This design was run with modified .lib files in place of the original ASAP7 PDK's. Gate delays, capacitances and power were changed (see the excerpt below), so these are not the results of the original ASAP7. The PDK's .lef, .gds and wire RC files are unchanged.

## config.mk

```make
export PLATFORM = asap7
export DESIGN_NAME = ram_dma_flat
export DESIGN_NICKNAME = d
export VERILOG_FILES = /design/src/rtl/ram_dma_pkg.sv /design/src/rtl/ram_dma_if.sv /design/src/rtl/ram_dma.sv /design/src/flat_wrapper.sv
export SDC_FILE = /design/constraint.sdc
export NUM_CORES = 1
export LEC_CHECK = 0
export ABC_CLOCK_PERIOD_IN_PS = 700
export BUFFER_PORTS_ARGS = -buffer_cell BUFx2_ASAP7_75t_R
export CORE_AREA = 1.5 1.5 18.2 18.4
export CORNER = TC
export CTS_BUF_LIST = BUFx16f_ASAP7_75t_R
export CTS_CLUSTER_SIZE = 12
export DETAILED_ROUTE_END_ITERATION = 12
export DIE_AREA = 0 0 19.7 19.9
export GPL_TIMING_DRIVEN = 0
export HOLD_SLACK_MARGIN = 10.0
export SYNTH_ARGS = -nofsm -noshare
export SYNTH_HDL_FRONTEND = slang
export SYNTH_SLANG_ARGS = --single-unit
export TC_NLDM_LIB_FILES = /design/modified/asap7sc7p5t_AO_RVT_TT_nldm_211120.lib /design/modified/asap7sc7p5t_INVBUF_RVT_TT_nldm_220122.lib /design/modified/asap7sc7p5t_OA_RVT_TT_nldm_211120.lib /design/modified/asap7sc7p5t_SIMPLE_RVT_TT_nldm_211120.lib /design/modified/asap7sc7p5t_SEQ_RVT_TT_nldm_220123.lib
```

## constraint.sdc

```tcl
# times in ps, capacitances in fF
create_clock -name clk -period 700 [get_ports clk]
set_input_delay 140 -clock clk [delete_from_list [all_inputs] [get_ports clk]]
set_output_delay 140 -clock clk [all_outputs]
set_load 10 [all_outputs]
```

## src/rtl/ram_dma_pkg.sv

```systemverilog
// Shared types and constants for the ram_dma block copy/fill engine.
package ram_dma_pkg;

    localparam int DEF_WIDTH      = 16;
    localparam int DEF_ADDR_WIDTH = 15;

    localparam logic MODE_COPY = 1'b0;
    localparam logic MODE_FILL = 1'b1;

    typedef enum logic [1:0] {
        IDLE  = 2'd0,
        READ  = 2'd1,
        WRITE = 2'd2,
        DONE  = 2'd3
    } state_t;

endpackage

```

## src/rtl/ram_dma_if.sv

```systemverilog
// Command/status and RAM-port bundle for ram_dma; the engine is the RAM bus master.
interface ram_dma_if #(
    parameter int WIDTH      = 16,
    parameter int ADDR_WIDTH = 15
);
    logic                  start;
    logic                  mode;
    logic [ADDR_WIDTH-1:0] src;
    logic [ADDR_WIDTH-1:0] dst;
    logic [ADDR_WIDTH:0]   len;
    logic [WIDTH-1:0]      fill_value;
    logic                  busy;
    logic                  done;
    logic                  mem_load;
    logic [ADDR_WIDTH-1:0] mem_address;
    logic [WIDTH-1:0]      mem_in;
    logic [WIDTH-1:0]      mem_out;

    modport master (
        input  start, mode, src, dst, len, fill_value, mem_out,
        output busy, done, mem_load, mem_address, mem_in
    );

    modport slave (
        output start, mode, src, dst, len, fill_value, mem_out,
        input  busy, done, mem_load, mem_address, mem_in
    );
endinterface

```

## src/rtl/ram_dma.sv

```systemverilog
// Block copy/fill engine driving a single-port RAM: ascending copy (two cycles
// per word) or constant fill (one cycle per word), one command at a time.
module ram_dma
    import ram_dma_pkg::*;
#(
    parameter int WIDTH      = DEF_WIDTH,
    parameter int ADDR_WIDTH = DEF_ADDR_WIDTH
) (
    input  logic       clk,
    input  logic       reset,
    ram_dma_if.master  bus
);

    localparam logic [ADDR_WIDTH-1:0] PTR_ONE  = {{(ADDR_WIDTH-1){1'b0}}, 1'b1};
    localparam logic [ADDR_WIDTH:0]   CNT_ONE  = {{ADDR_WIDTH{1'b0}}, 1'b1};
    localparam logic [ADDR_WIDTH:0]   CNT_ZERO = '0;

    state_t                state_reg, state_next;
    logic                  mode_reg, mode_next;
    logic [ADDR_WIDTH-1:0] src_ptr_reg, src_ptr_next;
    logic [ADDR_WIDTH-1:0] dst_ptr_reg, dst_ptr_next;
    logic [ADDR_WIDTH:0]   remaining_reg, remaining_next;
    logic [WIDTH-1:0]      data_reg, data_next;

    always_ff @(posedge clk or posedge reset) begin
        if (reset) begin
            state_reg     <= IDLE;
            mode_reg      <= 1'b0;
            src_ptr_reg   <= '0;
            dst_ptr_reg   <= '0;
            remaining_reg <= '0;
            data_reg      <= '0;
        end else begin
            state_reg     <= state_next;
            mode_reg      <= mode_next;
            src_ptr_reg   <= src_ptr_next;
            dst_ptr_reg   <= dst_ptr_next;
            remaining_reg <= remaining_next;
            data_reg      <= data_next;
        end
    end

    // In fill mode the constant is parked in data_reg, so WRITE always drives data_reg.
    always_comb begin
        state_next      = state_reg;
        mode_next       = mode_reg;
        src_ptr_next    = src_ptr_reg;
        dst_ptr_next    = dst_ptr_reg;
        remaining_next  = remaining_reg;
        data_next       = data_reg;
        bus.busy        = 1'b0;
        bus.done        = 1'b0;
        bus.mem_load    = 1'b0;
        bus.mem_address = '0;
        bus.mem_in      = '0;

        case (state_reg)
            IDLE: begin
                if (bus.start) begin
                    mode_next      = bus.mode;
                    src_ptr_next   = bus.src;
                    dst_ptr_next   = bus.dst;
                    remaining_next = bus.len;
                    data_next      = bus.fill_value;
                    if (bus.len == CNT_ZERO)
                        state_next = DONE;
                    else if (bus.mode == MODE_COPY)
                        state_next = READ;
                    else
                        state_next = WRITE;
                end
            end
            READ: begin
                bus.busy        = 1'b1;
                bus.mem_address = src_ptr_reg;
                data_next       = bus.mem_out;
                state_next      = WRITE;
            end
            WRITE: begin
                bus.busy        = 1'b1;
                bus.mem_load    = 1'b1;
                bus.mem_address = dst_ptr_reg;
                bus.mem_in      = data_reg;
                remaining_next  = remaining_reg - CNT_ONE;
                src_ptr_next    = src_ptr_reg + PTR_ONE;
                dst_ptr_next    = dst_ptr_reg + PTR_ONE;
                if (remaining_reg == CNT_ONE)
                    state_next = DONE;
                else if (mode_reg == MODE_COPY)
                    state_next = READ;
            end
            DONE: begin
                bus.done   = 1'b1;
                state_next = IDLE;
            end
            default: state_next = IDLE;
        endcase
    end

endmodule

```

## src/flat_wrapper.sv

```systemverilog
// flat-port wrapper written by rule: the top's interface ports become plain ports
module ram_dma_flat import ram_dma_pkg::*;
#(
    parameter int WIDTH      = DEF_WIDTH,
    parameter int ADDR_WIDTH = DEF_ADDR_WIDTH
)
  (clk, reset, bus_start, bus_mode, bus_src, bus_dst, bus_len, bus_fill_value, bus_mem_out, bus_busy, bus_done, bus_mem_load, bus_mem_address, bus_mem_in);
  ram_dma_if #(.WIDTH(WIDTH), .ADDR_WIDTH(ADDR_WIDTH)) bus_i ();
  input  logic clk;
  input  logic reset;
  input wire logic [$bits(bus_i.start)-1:0] bus_start;
  input wire logic [$bits(bus_i.mode)-1:0] bus_mode;
  input wire logic [$bits(bus_i.src)-1:0] bus_src;
  input wire logic [$bits(bus_i.dst)-1:0] bus_dst;
  input wire logic [$bits(bus_i.len)-1:0] bus_len;
  input wire logic [$bits(bus_i.fill_value)-1:0] bus_fill_value;
  input wire logic [$bits(bus_i.mem_out)-1:0] bus_mem_out;
  output wire logic [$bits(bus_i.busy)-1:0] bus_busy;
  output wire logic [$bits(bus_i.done)-1:0] bus_done;
  output wire logic [$bits(bus_i.mem_load)-1:0] bus_mem_load;
  output wire logic [$bits(bus_i.mem_address)-1:0] bus_mem_address;
  output wire logic [$bits(bus_i.mem_in)-1:0] bus_mem_in;
  assign bus_i.start = bus_start;
  assign bus_i.mode = bus_mode;
  assign bus_i.src = bus_src;
  assign bus_i.dst = bus_dst;
  assign bus_i.len = bus_len;
  assign bus_i.fill_value = bus_fill_value;
  assign bus_i.mem_out = bus_mem_out;
  assign bus_busy = bus_i.busy;
  assign bus_done = bus_i.done;
  assign bus_mem_load = bus_i.mem_load;
  assign bus_mem_address = bus_i.mem_address;
  assign bus_mem_in = bus_i.mem_in;
  ram_dma #(.WIDTH(WIDTH), .ADDR_WIDTH(ADDR_WIDTH)) u_core (.clk(clk), .reset(reset), .bus(bus_i));
endmodule
```

## asap7_excerpts/config.mk

```make
# From asap7/config.mk (excerpt)
# A value set with ?= is a default, which the design's own settings replace.
export DONT_USE_CELLS          = *x1p*_ASAP7* *xp*_ASAP7*
export DONT_USE_CELLS          += SDF* ICG*
export MIN_ROUTING_LAYER       ?= M2
export MIN_CLK_ROUTING_LAYER   ?= M4
export MAX_ROUTING_LAYER       ?= M7
```

## asap7_excerpts/tech.lef

```lef
# From asap7/lef/asap7_tech_1x_201209.lef (excerpt)
LAYER M2
  TYPE ROUTING ;
  DIRECTION HORIZONTAL ;
  WIDTH 0.018 ;
  PITCH 0.045 0.036 ;
END M2
LAYER M3
  TYPE ROUTING ;
  DIRECTION VERTICAL ;
  PITCH 0.036 ;
  WIDTH 0.018 ;
END M3
LAYER M4
  TYPE ROUTING ;
  DIRECTION HORIZONTAL ;
  PITCH 0.048 ;
  WIDTH 0.024 ;
END M4
LAYER M5
  TYPE ROUTING ;
  DIRECTION VERTICAL ;
  PITCH 0.048 ;
  WIDTH 0.024 ;
END M5
LAYER M6
  TYPE ROUTING ;
  DIRECTION HORIZONTAL ;
  PITCH 0.064 ;
  WIDTH 0.032 ;
END M6
LAYER M7
  TYPE ROUTING ;
  DIRECTION VERTICAL ;
  PITCH 0.064 ;
  WIDTH 0.032 ;
  TYPE ROUTING ;
  DIRECTION VERTICAL ;
END M7
# From asap7/lef/asap7sc7p5t_28_R_1x_220121a.lef (excerpt)
SITE asap7sc7p5t
  CLASS CORE ;
  SIZE 0.054 BY 0.270 ;
END asap7sc7p5t
```

## asap7_excerpts/setRC.tcl

```tcl
# From asap7/setRC.tcl (excerpt)
# Resistance in kohm and capacitance in fF, per um of wire. Final timing uses extracted values instead.
set_layer_rc -layer M2 -resistance 4.62311E-02 -capacitance 1.84542E-01
set_layer_rc -layer M3 -resistance 3.63251E-02 -capacitance 1.53955E-01
set_layer_rc -layer M4 -resistance 2.03083E-02 -capacitance 1.89434E-01
set_layer_rc -layer M5 -resistance 1.93005E-02 -capacitance 1.71593E-01
set_layer_rc -layer M6 -resistance 1.18619E-02 -capacitance 1.76146E-01
set_layer_rc -layer M7 -resistance 1.25311E-02 -capacitance 1.47030E-01
set_wire_rc -signal -resistance 3.23151E-02 -capacitance 1.73323E-01
set_wire_rc -clock -resistance 5.13971E-02 -capacitance 1.44549E-01
```

## asap7_excerpts/modified/cells.lib

```liberty
/* modified .lib: these are not the original PDK's values */
/* An excerpt, not the whole library; the values are the modified ones that the flow read. Cells:
   for some kinds of gate, the type with the most total area after synthesis. It also covers part of
   the worst setup path after synthesis. Delay tables are given for some arcs of that path, cut to
   the rows and columns near its slews and loads. Further tables are examples, with their first few
   index points only. Units and nominal conditions, the same in each file, are given once.
   Everything else is left out. */
/* /design/modified/asap7sc7p5t_AO_RVT_TT_nldm_211120.lib (modified) */
library (asap7sc7p5t_AO_RVT_TT_nldm_211120) {
  delay_model : table_lookup;
  capacitive_load_unit (1,ff);
  leakage_power_unit : "1pW";
  time_unit : "1ps";
  voltage_unit : "1V";
  nom_voltage : 0.7;
  lu_table_template (delay_template_7x7_x1) {
    variable_1 : input_net_transition;
    variable_2 : total_output_net_capacitance;
  }
  power_lut_template (power_template_7x7_x1) {
    variable_1 : input_transition_time;
    variable_2 : total_output_net_capacitance;
  }
  cell (AO21x1_ASAP7_75t_R) {
    area : 0.08748;
    leakage_power () {
      value : 57.0265;
    }
    pin (Y) {
      direction : output;
      function : "(A1 * A2) + (B)";
      max_capacitance : 46.08;
      timing () {
        related_pin : "A1";
        timing_sense : positive_unate;
        timing_type : combinational;
        cell_rise (delay_template_7x7_x1) {
          index_1 ("5, 10");
          index_2 ("0.72, 1.44, 2.88");
          values ( \
            "12.1165, 14.4947, 18.816", \
            "12.9216, 15.2986, 19.616" \
          );
        }
      }
      internal_power () {
        related_pin : "B";
        when : "(!A1 * !A2)";
        rise_power (power_template_7x7_x1) {
          index_1 ("5, 10");
          index_2 ("0.72, 1.44, 2.88");
          values ( \
            "0.190015, 0.197637, 0.203877", \
            "0.182195, 0.189386, 0.195855" \
          );
        }
      }
    }
    pin (A1) {
      direction : input;
      capacitance : 0.633868;
    }
    pin (A2) {
      direction : input;
      capacitance : 0.649823;
    }
    pin (B) {
      direction : input;
      capacitance : 0.65064;
    }
  }
}
/* /design/modified/asap7sc7p5t_INVBUF_RVT_TT_nldm_220122.lib (modified) */
library (asap7sc7p5t_INVBUF_RVT_TT_nldm_211120) {
  lu_table_template (delay_template_7x7_x1) {
    variable_1 : input_net_transition;
    variable_2 : total_output_net_capacitance;
  }
  cell (BUFx2_ASAP7_75t_R) {
    area : 0.0729;
    leakage_power () {
      value : 77.7628;
    }
    pin (Y) {
      direction : output;
      function : "A";
      max_capacitance : 92.16;
      timing () {
        related_pin : "A";
        timing_sense : positive_unate;
        timing_type : combinational;
        cell_rise (delay_template_7x7_x1) {
          index_1 ("20, 40, 80");
          index_2 ("2.88, 5.76, 11.52");
          values ( \
            "17.6053, 21.7592, 29.6975", \
            "21.4176, 25.6148, 33.5871", \
            "26.5567, 30.7843, 38.7995" \
          );
        }
      }
    }
    pin (A) {
      direction : input;
      capacitance : 0.662506;
    }
  }
  cell (INVx1_ASAP7_75t_R) {
    area : 0.04374;
    leakage_power () {
      value : 31.2069;
    }
    pin (Y) {
      direction : output;
      function : "!A";
      max_capacitance : 46.08;
    }
    pin (A) {
      direction : input;
      capacitance : 0.725316;
    }
  }
  cell (INVx2_ASAP7_75t_R) {
    area : 0.05832;
    pin (Y) {
      direction : output;
      function : "!A";
      max_capacitance : 92.16;
      timing () {
        related_pin : "A";
        timing_sense : negative_unate;
        timing_type : combinational;
        cell_fall (delay_template_7x7_x1) {
          index_1 ("40, 80, 160");
          index_2 ("5.76, 11.52");
          values ( \
            "17.4467, 25.0294", \
            "23.5012, 33.6744", \
            "31.2538, 45.2068" \
          );
        }
      }
    }
    pin (A) {
      direction : input;
      capacitance : 1.39559;
    }
  }
}
/* /design/modified/asap7sc7p5t_OA_RVT_TT_nldm_211120.lib (modified) */
library (asap7sc7p5t_OA_RVT_TT_nldm_211120) {
  lu_table_template (delay_template_7x7_x1) {
    variable_1 : input_net_transition;
    variable_2 : total_output_net_capacitance;
  }
  power_lut_template (power_template_7x7_x1) {
    variable_1 : input_transition_time;
    variable_2 : total_output_net_capacitance;
  }
  cell (OA21x2_ASAP7_75t_R) {
    area : 0.10206;
    leakage_power () {
      value : 140.479;
    }
    pin (Y) {
      direction : output;
      function : "(A1 * B) + (A2 * B)";
      max_capacitance : 92.16;
      timing () {
        related_pin : "A1";
        timing_sense : positive_unate;
        timing_type : combinational;
        cell_rise (delay_template_7x7_x1) {
          index_1 ("5, 10, 20");
          index_2 ("1.44, 2.88, 5.76");
          values ( \
            "13.0416, 15.3219, 19.2796", \
            "13.982, 16.2607, 20.2135", \
            "16.0287, 18.2728, 22.2326" \
          );
        }
      }
      internal_power () {
        related_pin : "B";
        when : "(!A1 * A2)";
        rise_power (power_template_7x7_x1) {
          index_1 ("5, 10, 20");
          index_2 ("1.44, 2.88, 5.76");
          values ( \
            "0.178497, 0.187123, 0.195875", \
            "0.174692, 0.183058, 0.192033", \
            "0.170392, 0.174264, 0.184012" \
          );
        }
      }
    }
    pin (A1) {
      direction : input;
      capacitance : 0.52695;
    }
    pin (A2) {
      direction : input;
      capacitance : 0.555646;
    }
    pin (B) {
      direction : input;
      capacitance : 0.544021;
    }
  }
}
/* /design/modified/asap7sc7p5t_SIMPLE_RVT_TT_nldm_211120.lib (modified) */
library (asap7sc7p5t_SIMPLE_RVT_TT_nldm_211120) {
  lu_table_template (delay_template_7x7_x1) {
    variable_1 : input_net_transition;
    variable_2 : total_output_net_capacitance;
  }
  cell (AND3x1_ASAP7_75t_R) {
    area : 0.08748;
    leakage_power () {
      value : 53.4028;
    }
    pin (Y) {
      direction : output;
      function : "(A * B * C)";
      max_capacitance : 46.08;
      timing () {
        related_pin : "A";
        timing_sense : positive_unate;
        timing_type : combinational;
        cell_rise (delay_template_7x7_x1) {
          index_1 ("5, 10, 20");
          index_2 ("0.72, 1.44");
          values ( \
            "17.5226, 20.5485", \
            "18.5592, 21.623", \
            "20.8521, 23.8278" \
          );
        }
      }
    }
    pin (A) {
      direction : input;
      capacitance : 0.524882;
    }
    pin (B) {
      direction : input;
      capacitance : 0.492183;
    }
    pin (C) {
      direction : input;
      capacitance : 0.491538;
    }
  }
  cell (NAND2x1_ASAP7_75t_R) {
    area : 0.08748;
    leakage_power () {
      value : 45.6178;
    }
    pin (Y) {
      direction : output;
      function : "(!A) + (!B)";
      max_capacitance : 46.08;
    }
    pin (A) {
      direction : input;
      capacitance : 0.940674;
    }
    pin (B) {
      direction : input;
      capacitance : 0.940814;
    }
  }
  cell (NAND2x2_ASAP7_75t_R) {
    area : 0.1458;
    pin (Y) {
      direction : output;
      function : "(!A) + (!B)";
      max_capacitance : 92.16;
      timing () {
        related_pin : "A";
        timing_sense : negative_unate;
        timing_type : combinational;
        cell_rise (delay_template_7x7_x1) {
          index_1 ("10, 20, 40");
          index_2 ("1.44, 2.88, 5.76, 11.52");
          values ( \
            "9.84123, 12.2969, 17.1298, 26.5464", \
            "12.8298, 15.3258, 20.1194, 29.5589", \
            "17.3761, 20.7324, 26.3106, 35.8494" \
          );
        }
      }
    }
    pin (A) {
      direction : input;
      capacitance : 1.82595;
    }
    pin (B) {
      direction : input;
      capacitance : 1.93754;
    }
  }
  cell (NOR2x1_ASAP7_75t_R) {
    area : 0.08748;
    leakage_power () {
      value : 36.9283;
    }
    pin (Y) {
      direction : output;
      function : "(!A * !B)";
      max_capacitance : 46.08;
      timing () {
        related_pin : "B";
        timing_sense : negative_unate;
        timing_type : combinational;
        cell_fall (delay_template_7x7_x1) {
          index_1 ("10, 20, 40");
          index_2 ("5.76, 11.52");
          values ( \
            "20.623, 35.6274", \
            "23.4392, 38.4151", \
            "29.115, 44.0547" \
          );
        }
      }
    }
    pin (A) {
      direction : input;
      capacitance : 1.13154;
    }
    pin (B) {
      direction : input;
      capacitance : 1.14941;
    }
  }
  cell (OR3x1_ASAP7_75t_R) {
    area : 0.08748;
    leakage_power () {
      value : 53.3447;
    }
    pin (Y) {
      direction : output;
      function : "(A) + (B) + (C)";
      max_capacitance : 46.08;
      timing () {
        related_pin : "A";
        timing_sense : positive_unate;
        timing_type : combinational;
        cell_rise (delay_template_7x7_x1) {
          index_1 ("5, 10, 20");
          index_2 ("0.72, 1.44, 2.88");
          values ( \
            "9.97853, 12.2737, 16.6355", \
            "11.2353, 13.5262, 17.8948", \
            "13.3915, 15.688, 20.0615" \
          );
        }
      }
    }
    pin (A) {
      direction : input;
      capacitance : 0.544188;
    }
    pin (B) {
      direction : input;
      capacitance : 0.508817;
    }
    pin (C) {
      direction : input;
      capacitance : 0.50908;
    }
  }
  cell (TIEHIx1_ASAP7_75t_R) {
    area : 0.04374;
    leakage_power () {
      value : 0.666393;
    }
    pin (H) {
      direction : output;
      function : "1";
    }
  }
  cell (XNOR2x2_ASAP7_75t_R) {
    area : 0.16038;
    leakage_power () {
      value : 85.1533;
    }
    pin (Y) {
      direction : output;
      function : "(A * B) + (!A * !B)";
      max_capacitance : 92.16;
      timing () {
        related_pin : "A";
        timing_sense : positive_unate;
        timing_type : combinational;
        when : "B";
        cell_rise (delay_template_7x7_x1) {
          index_1 ("5, 10, 20");
          index_2 ("1.44, 2.88");
          values ( \
            "16.9815, 19.8474", \
            "17.8769, 20.7424", \
            "19.6202, 22.4762" \
          );
        }
      }
    }
    pin (A) {
      direction : input;
      capacitance : 1.01156;
    }
    pin (B) {
      direction : input;
      capacitance : 0.977962;
    }
  }
}
/* /design/modified/asap7sc7p5t_SEQ_RVT_TT_nldm_220123.lib (modified) */
library (asap7sc7p5t_SEQ_RVT_TT_nldm_220123) {
  lu_table_template (delay_template_7x7) {
    variable_1 : input_net_transition;
    variable_2 : total_output_net_capacitance;
  }
  power_lut_template (passive_power_template_7x1) {
    variable_1 : input_transition_time;
  }
  cell (DFFASRHQNx1_ASAP7_75t_R) {
    area : 0.37908;
    leakage_power () {
      value : 216.416;
    }
    pin (QN) {
      direction : output;
      function : "IQN";
      max_capacitance : 46.08;
      timing () {
        related_pin : "CLK";
        timing_sense : non_unate;
        timing_type : rising_edge;
        cell_rise (delay_template_7x7) {
          index_1 ("5, 10");
          index_2 ("2.88, 5.76");
          values ( \
            "61.7515, 75.1533", \
            "63.3939, 76.7965" \
          );
        }
      }
    }
    pin (CLK) {
      direction : input;
      capacitance : 0.416609;
      internal_power () {
        when : "(!D * !RESETN * !SETN * !QN)";
        rise_power (passive_power_template_7x1) {
          index_1 ("5, 10, 20");
          values ( \
            "0.304396, 0.301083, 0.29552" \
          );
        }
      }
    }
    pin (D) {
      direction : input;
      capacitance : 0.505511;
    }
    pin (RESETN) {
      direction : input;
      capacitance : 0.665811;
    }
    pin (SETN) {
      direction : input;
      capacitance : 0.971505;
    }
    ff (IQN,IQNN) {
      clear : "!SETN";
      clocked_on : "CLK";
      next_state : "!D";
      preset : "!RESETN";
    }
  }
}
```

# results with the modified .lib
== Cells and area after synthesis, for the excerpt's cell types ==
Cells by type
  DFFASRHQNx1: count 65, area 24.640 µm²
  AO21x1: count 48, area 4.199 µm²
  OA21x2: count 30, area 3.062 µm²
  AND3x1: count 34, area 2.974 µm²
  BUFx2: count 39, area 2.843 µm²
  NAND2x1: count 30, area 2.624 µm²
  NOR2x1: count 29, area 2.537 µm²
  OR3x1: count 23, area 2.012 µm²
  INVx1: count 45, area 1.968 µm²
  XNOR2x2: count 3, area 0.481 µm²
  NAND2x2: count 1, area 0.146 µm²
  INVx2: count 1, area 0.058 µm²
  TIEHIx1: count 1, area 0.044 µm²
  other types (27): count 172, area 21.141 µm²
  total: count 521, area 68.730 µm²

== Slew, load and delay along the worst setup path after synthesis ==
Ideal clock, no wire load.
Start of the path
  kind: reg-to-output
  clock arrival at the launching flip-flop: 0.0 ps
Arcs
  DFFASRHQNx1: arc CLK -> QN, transitions rise -> rise, slew at the input 0.0 ps, fanout 7, load 5.60 fF, cell delay 72.8 ps, output arrival 72.8 ps
  INVx2: arc A -> Y, transitions rise -> fall, slew at the input 58.8 ps, fanout 10, load 6.59 fF, cell delay 21.6 ps, output arrival 94.3 ps
  NAND2x2: arc A -> Y, transitions fall -> rise, slew at the input 24.8 ps, fanout 8, load 4.50 fF, cell delay 19.4 ps, output arrival 113.7 ps
  BUFx2: arc A -> Y, transitions rise -> rise, slew at the input 23.9 ps, fanout 10, load 8.54 fF, cell delay 26.3 ps, output arrival 140.1 ps
  BUFx2: arc A -> Y, transitions rise -> rise, slew at the input 28.3 ps, fanout 10, load 11.49 fF, cell delay 31.3 ps, output arrival 171.4 ps
  NOR2x1: arc B -> Y, transitions rise -> fall, slew at the input 37.1 ps, fanout 1, load 10.00 fF, cell delay 39.3 ps, output arrival 210.6 ps
End of the path
  arrival: 210.6 ps
  required time: 560.0 ps
  path slack: 349.4 ps

# results with the modified .lib
==> impl_metrics.py <==
metrics = {
    "drt": {
        "antenna_left": 0,
        "drtIter0Drc": 121,
        "avgRoutedWirePerCell_um": 2.68,
        "post-route-drc-count": 0,
        "route.final.wire_length_mm": 2.25,
        "firstDrtPassIters": 4,
        "num_vias": 6340,
        "vias_per_cell": 7.55,
    },
    "timing": {
        "tns_ps": 0,
        "finalWorstSetupSlack_ps": 268,
        "fmax_mhz": 2310,
        "rsz0062_at_grt": "no",
        "tightest_slew_ps": 86.2,
        "slew_headroom": 0.731,
        "slew_viol_final": 0,
        "fin_crit_sh": 0.617,
        "hold_viol": 0,
        "whs_ps": 57.8,
        "finalSetupViolations": 0,
        "skew_ps": 6.83,
        "fin_crit_ps": 432,
    },
    "synth": {
        "synth_ff_type": "DFFASRHQNx1",
        "yosysTopAreaCellShare": 0.359,
        "synth.most_common_cell": "DFFASRHQNx1",
        "seq_area_frac_synth": 0.359,
        "synth_seq_cells": 65,
        "yosys-top-cells-count": "DFFASRHQNx1, AO21x1, INVx1",
        "ys_types": 40,
        "avgSynthCellArea_um2": 0.132,
        "synth_top_cells_by_area": "DFFASRHQNx1, AO21x1, OA21x2",
        "ys_async_sr_fraction": 1.00,
        "syn-instance-count": 521,
        "synth_largest_area_cell": "DFFASRHQNx1",
        "synth_area_um2": 68.7,
        "yosys_warnings": 1,
    },
    "worst_setup_path": {
        "worst-setup-path-type": "flop to output port",
        "crit_arrival_ps": 292,
        "cp_common_cell": "BUFx2",
        "path_max_fanout": 10,
        "path_cells": "INVx2 > NAND2x2 > BUFx2 > BUFx2 > NOR2x1 > BUFx2",
        "worstPathRequired_ps": 560,
        "start_kind": "flop",
        "cp_slowest_stage_delay_ps": 79,
        "cp_slowest_cell": "DFFASRHQNx1",
        "end_kind": "output port",
    },
    "clock_tree": {
        "ctsResizeCount": 0,
        "clock_latency_ps": 38,
        "cts-htree-levels": 3,
        "clockBufferDepth": 2,
        "cts_buffers": 9,
        "cts_tree": "done",
        "clock-root-buffer": "BUFx16f",
        "cts_setup_buffers": 0,
        "cts.sinks": 65,
        "clk_pin_slew_ps": 7,
        "cts_hold_buf": 0,
    },
    "floorplan": {
        "row_count": 62,
        "die_h_um": 19.9,
        "core-area_um2": 279,
        "die_width_um": 19.7,
        "initial_core_util": 0.246,
        "pin_count": 116,
        "dieArea_um2": 392,
    },
    "power": {
        "p_leak_uw": 0.0457,
        "power_density_nw_per_um2": 3900,
        "ir_drop_v": 0.00267,
    },
    "placed_design": {
        "hpwl_mm": 1.68,
        "place.gp.congestion": 0.552,
        "dp_slack_ps": 312,
        "port_buffers": 115,
    },
    "global_route": {
        "grt_usage": 0.0681,
        "grt_pass1_vias": 5510,
        "grt_first_pass_wirelength_mm": 3.28,
        "grt_max_degree": 44,
        "grt-ovfl-total": 0,
    },
    "status": {
        "outcome": "finished clean",
    },
    "layout": {
        "area_delta_synth_final_pct": 26.8,
        "fin_nets": 794,
        "post_route_cells_drive_above_1_share": 0.342,
        "antenna_cells": 0,
    },
    "min_path": {
        "hold_path.class": "flop to flop",
    },
    "flow_run": {
        "cap_violations": 0,
    },
}
[cells in the final DEF, fill, tap and decap left out, types with 2 or more instances in the layout]
master	synthesis	layout
BUFx2	39	154
DFFASRHQNx1	65	65
TIEHIx1	1	65
AO21x1	48	48
INVx1	45	47
AND3x1	34	34
NAND2x1	30	30
OA21x2	30	30
NOR2x1	29	29
OR3x1	23	23
OR4x1	16	16
AO22x1	16	16
OAI21x1	16	16
AND4x1	15	15
OAI22x1	14	14
AND2x2	13	13
OA211x2	12	12
OR5x1	9	9
BUFx16f	0	9
AND5x1	7	7
AO32x1	7	7
AO221x1	6	6
AOI21x1	6	6
NOR3x1	6	6
INVx2	1	5
AOI22x1	5	5
OR2x2	5	5
BUFx3	3	3
AOI211x1	3	3
XNOR2x2	3	3
NAND3x1	2	2
AOI221x1	2	2
XOR2x2	2	2
[layout make-up]
cell class | instances | area [um^2]
fill | 1362 | 192
multi-input combinational | 366 | 38.8
sequential | 65 | 24.6
timing repair buffer | 116 | 8.82
tap | 124 | 3.62
buffer | 43 | 3.25
clock buffer | 9 | 2.89
tie | 65 | 2.84
inverter | 46 | 2.04
clock inverter | 6 | 0.306
[worst paths after layout]
kind                       cells after the start                                   end                           startpoint  slack, ps
setup / recovery                               6                        bus_mem_in[11]      u_core.state_reg[1]$_DFFE_PP0P_        268
hold / removal                                 1   u_core.remaining_reg[6]$_DFFE_PP0P_  u_core.remaining_reg[6]$_DFFE_PP0P_         58
setup reg to reg                               6  u_core.remaining_reg[12]$_DFFE_PP0P_      u_core.state_reg[1]$_DFFE_PP0P_        453
hold reg to reg                                1   u_core.remaining_reg[6]$_DFFE_PP0P_  u_core.remaining_reg[6]$_DFFE_PP0P_         58
max in group asynchronous                      3   u_core.remaining_reg[9]$_DFFE_PP0P_                                reset        516
min in group asynchronous                      2       u_core.data_reg[10]$_DFFE_PP0P_                                reset        116
[power by group]
part / internal [uW] / switching [uW]
clock network: 161 / 51.2
logic: 20.4 / 16.7
registers: 89.6 / 1.23
[layer usage]
metal,share of wire,wire [um],up-vias,GRT usage
M1,-,-,2226,-
M2,0.42,935,3537,0.173
M3,0.42,939,528,0.118
M4,0.14,314,49,0.0297
M5,0.028,63,0,0.0144
M6,0,0,0,0
M7,0,0,-,0
[cells by family (layout without fill, tap and decap cells)]
logic type                count (synthesis)  after routing  share of synthesized area
AOI/OAI and AO/OA                       170            170                      0.285
xor gates and xnor gates                  5              5                     0.0117
buffers and inverters                    89            220                     0.0768
DFF                                      65             65                      0.359
other                                     1             65                   0.000636
and+or+nand+nor                         191            191                      0.267
[per-stage QoR]
step / area [um^2] / std cells / util / total power [uW]
floorplan: 71.5 / 585 / - / 109
global placement: 83.5 / 824 / 0.299 / 128
detailed placement: 84.0 / 825 / 0.301 / 129
CTS: 87.2 / 840 / 0.312 / 342
global route: 87.2 / 840 / 0.312 / 347
finish: 87.2 / 840 / 0.312 / 340
[worst max-delay path: cells and delay by family, from the launching register on]
family	cells	cell delay [ps]
buffers and inverters	4	118
DFF	1	79
and+or+nand+nor	2	42
Note: power is estimated with default switching activity, not from simulation.
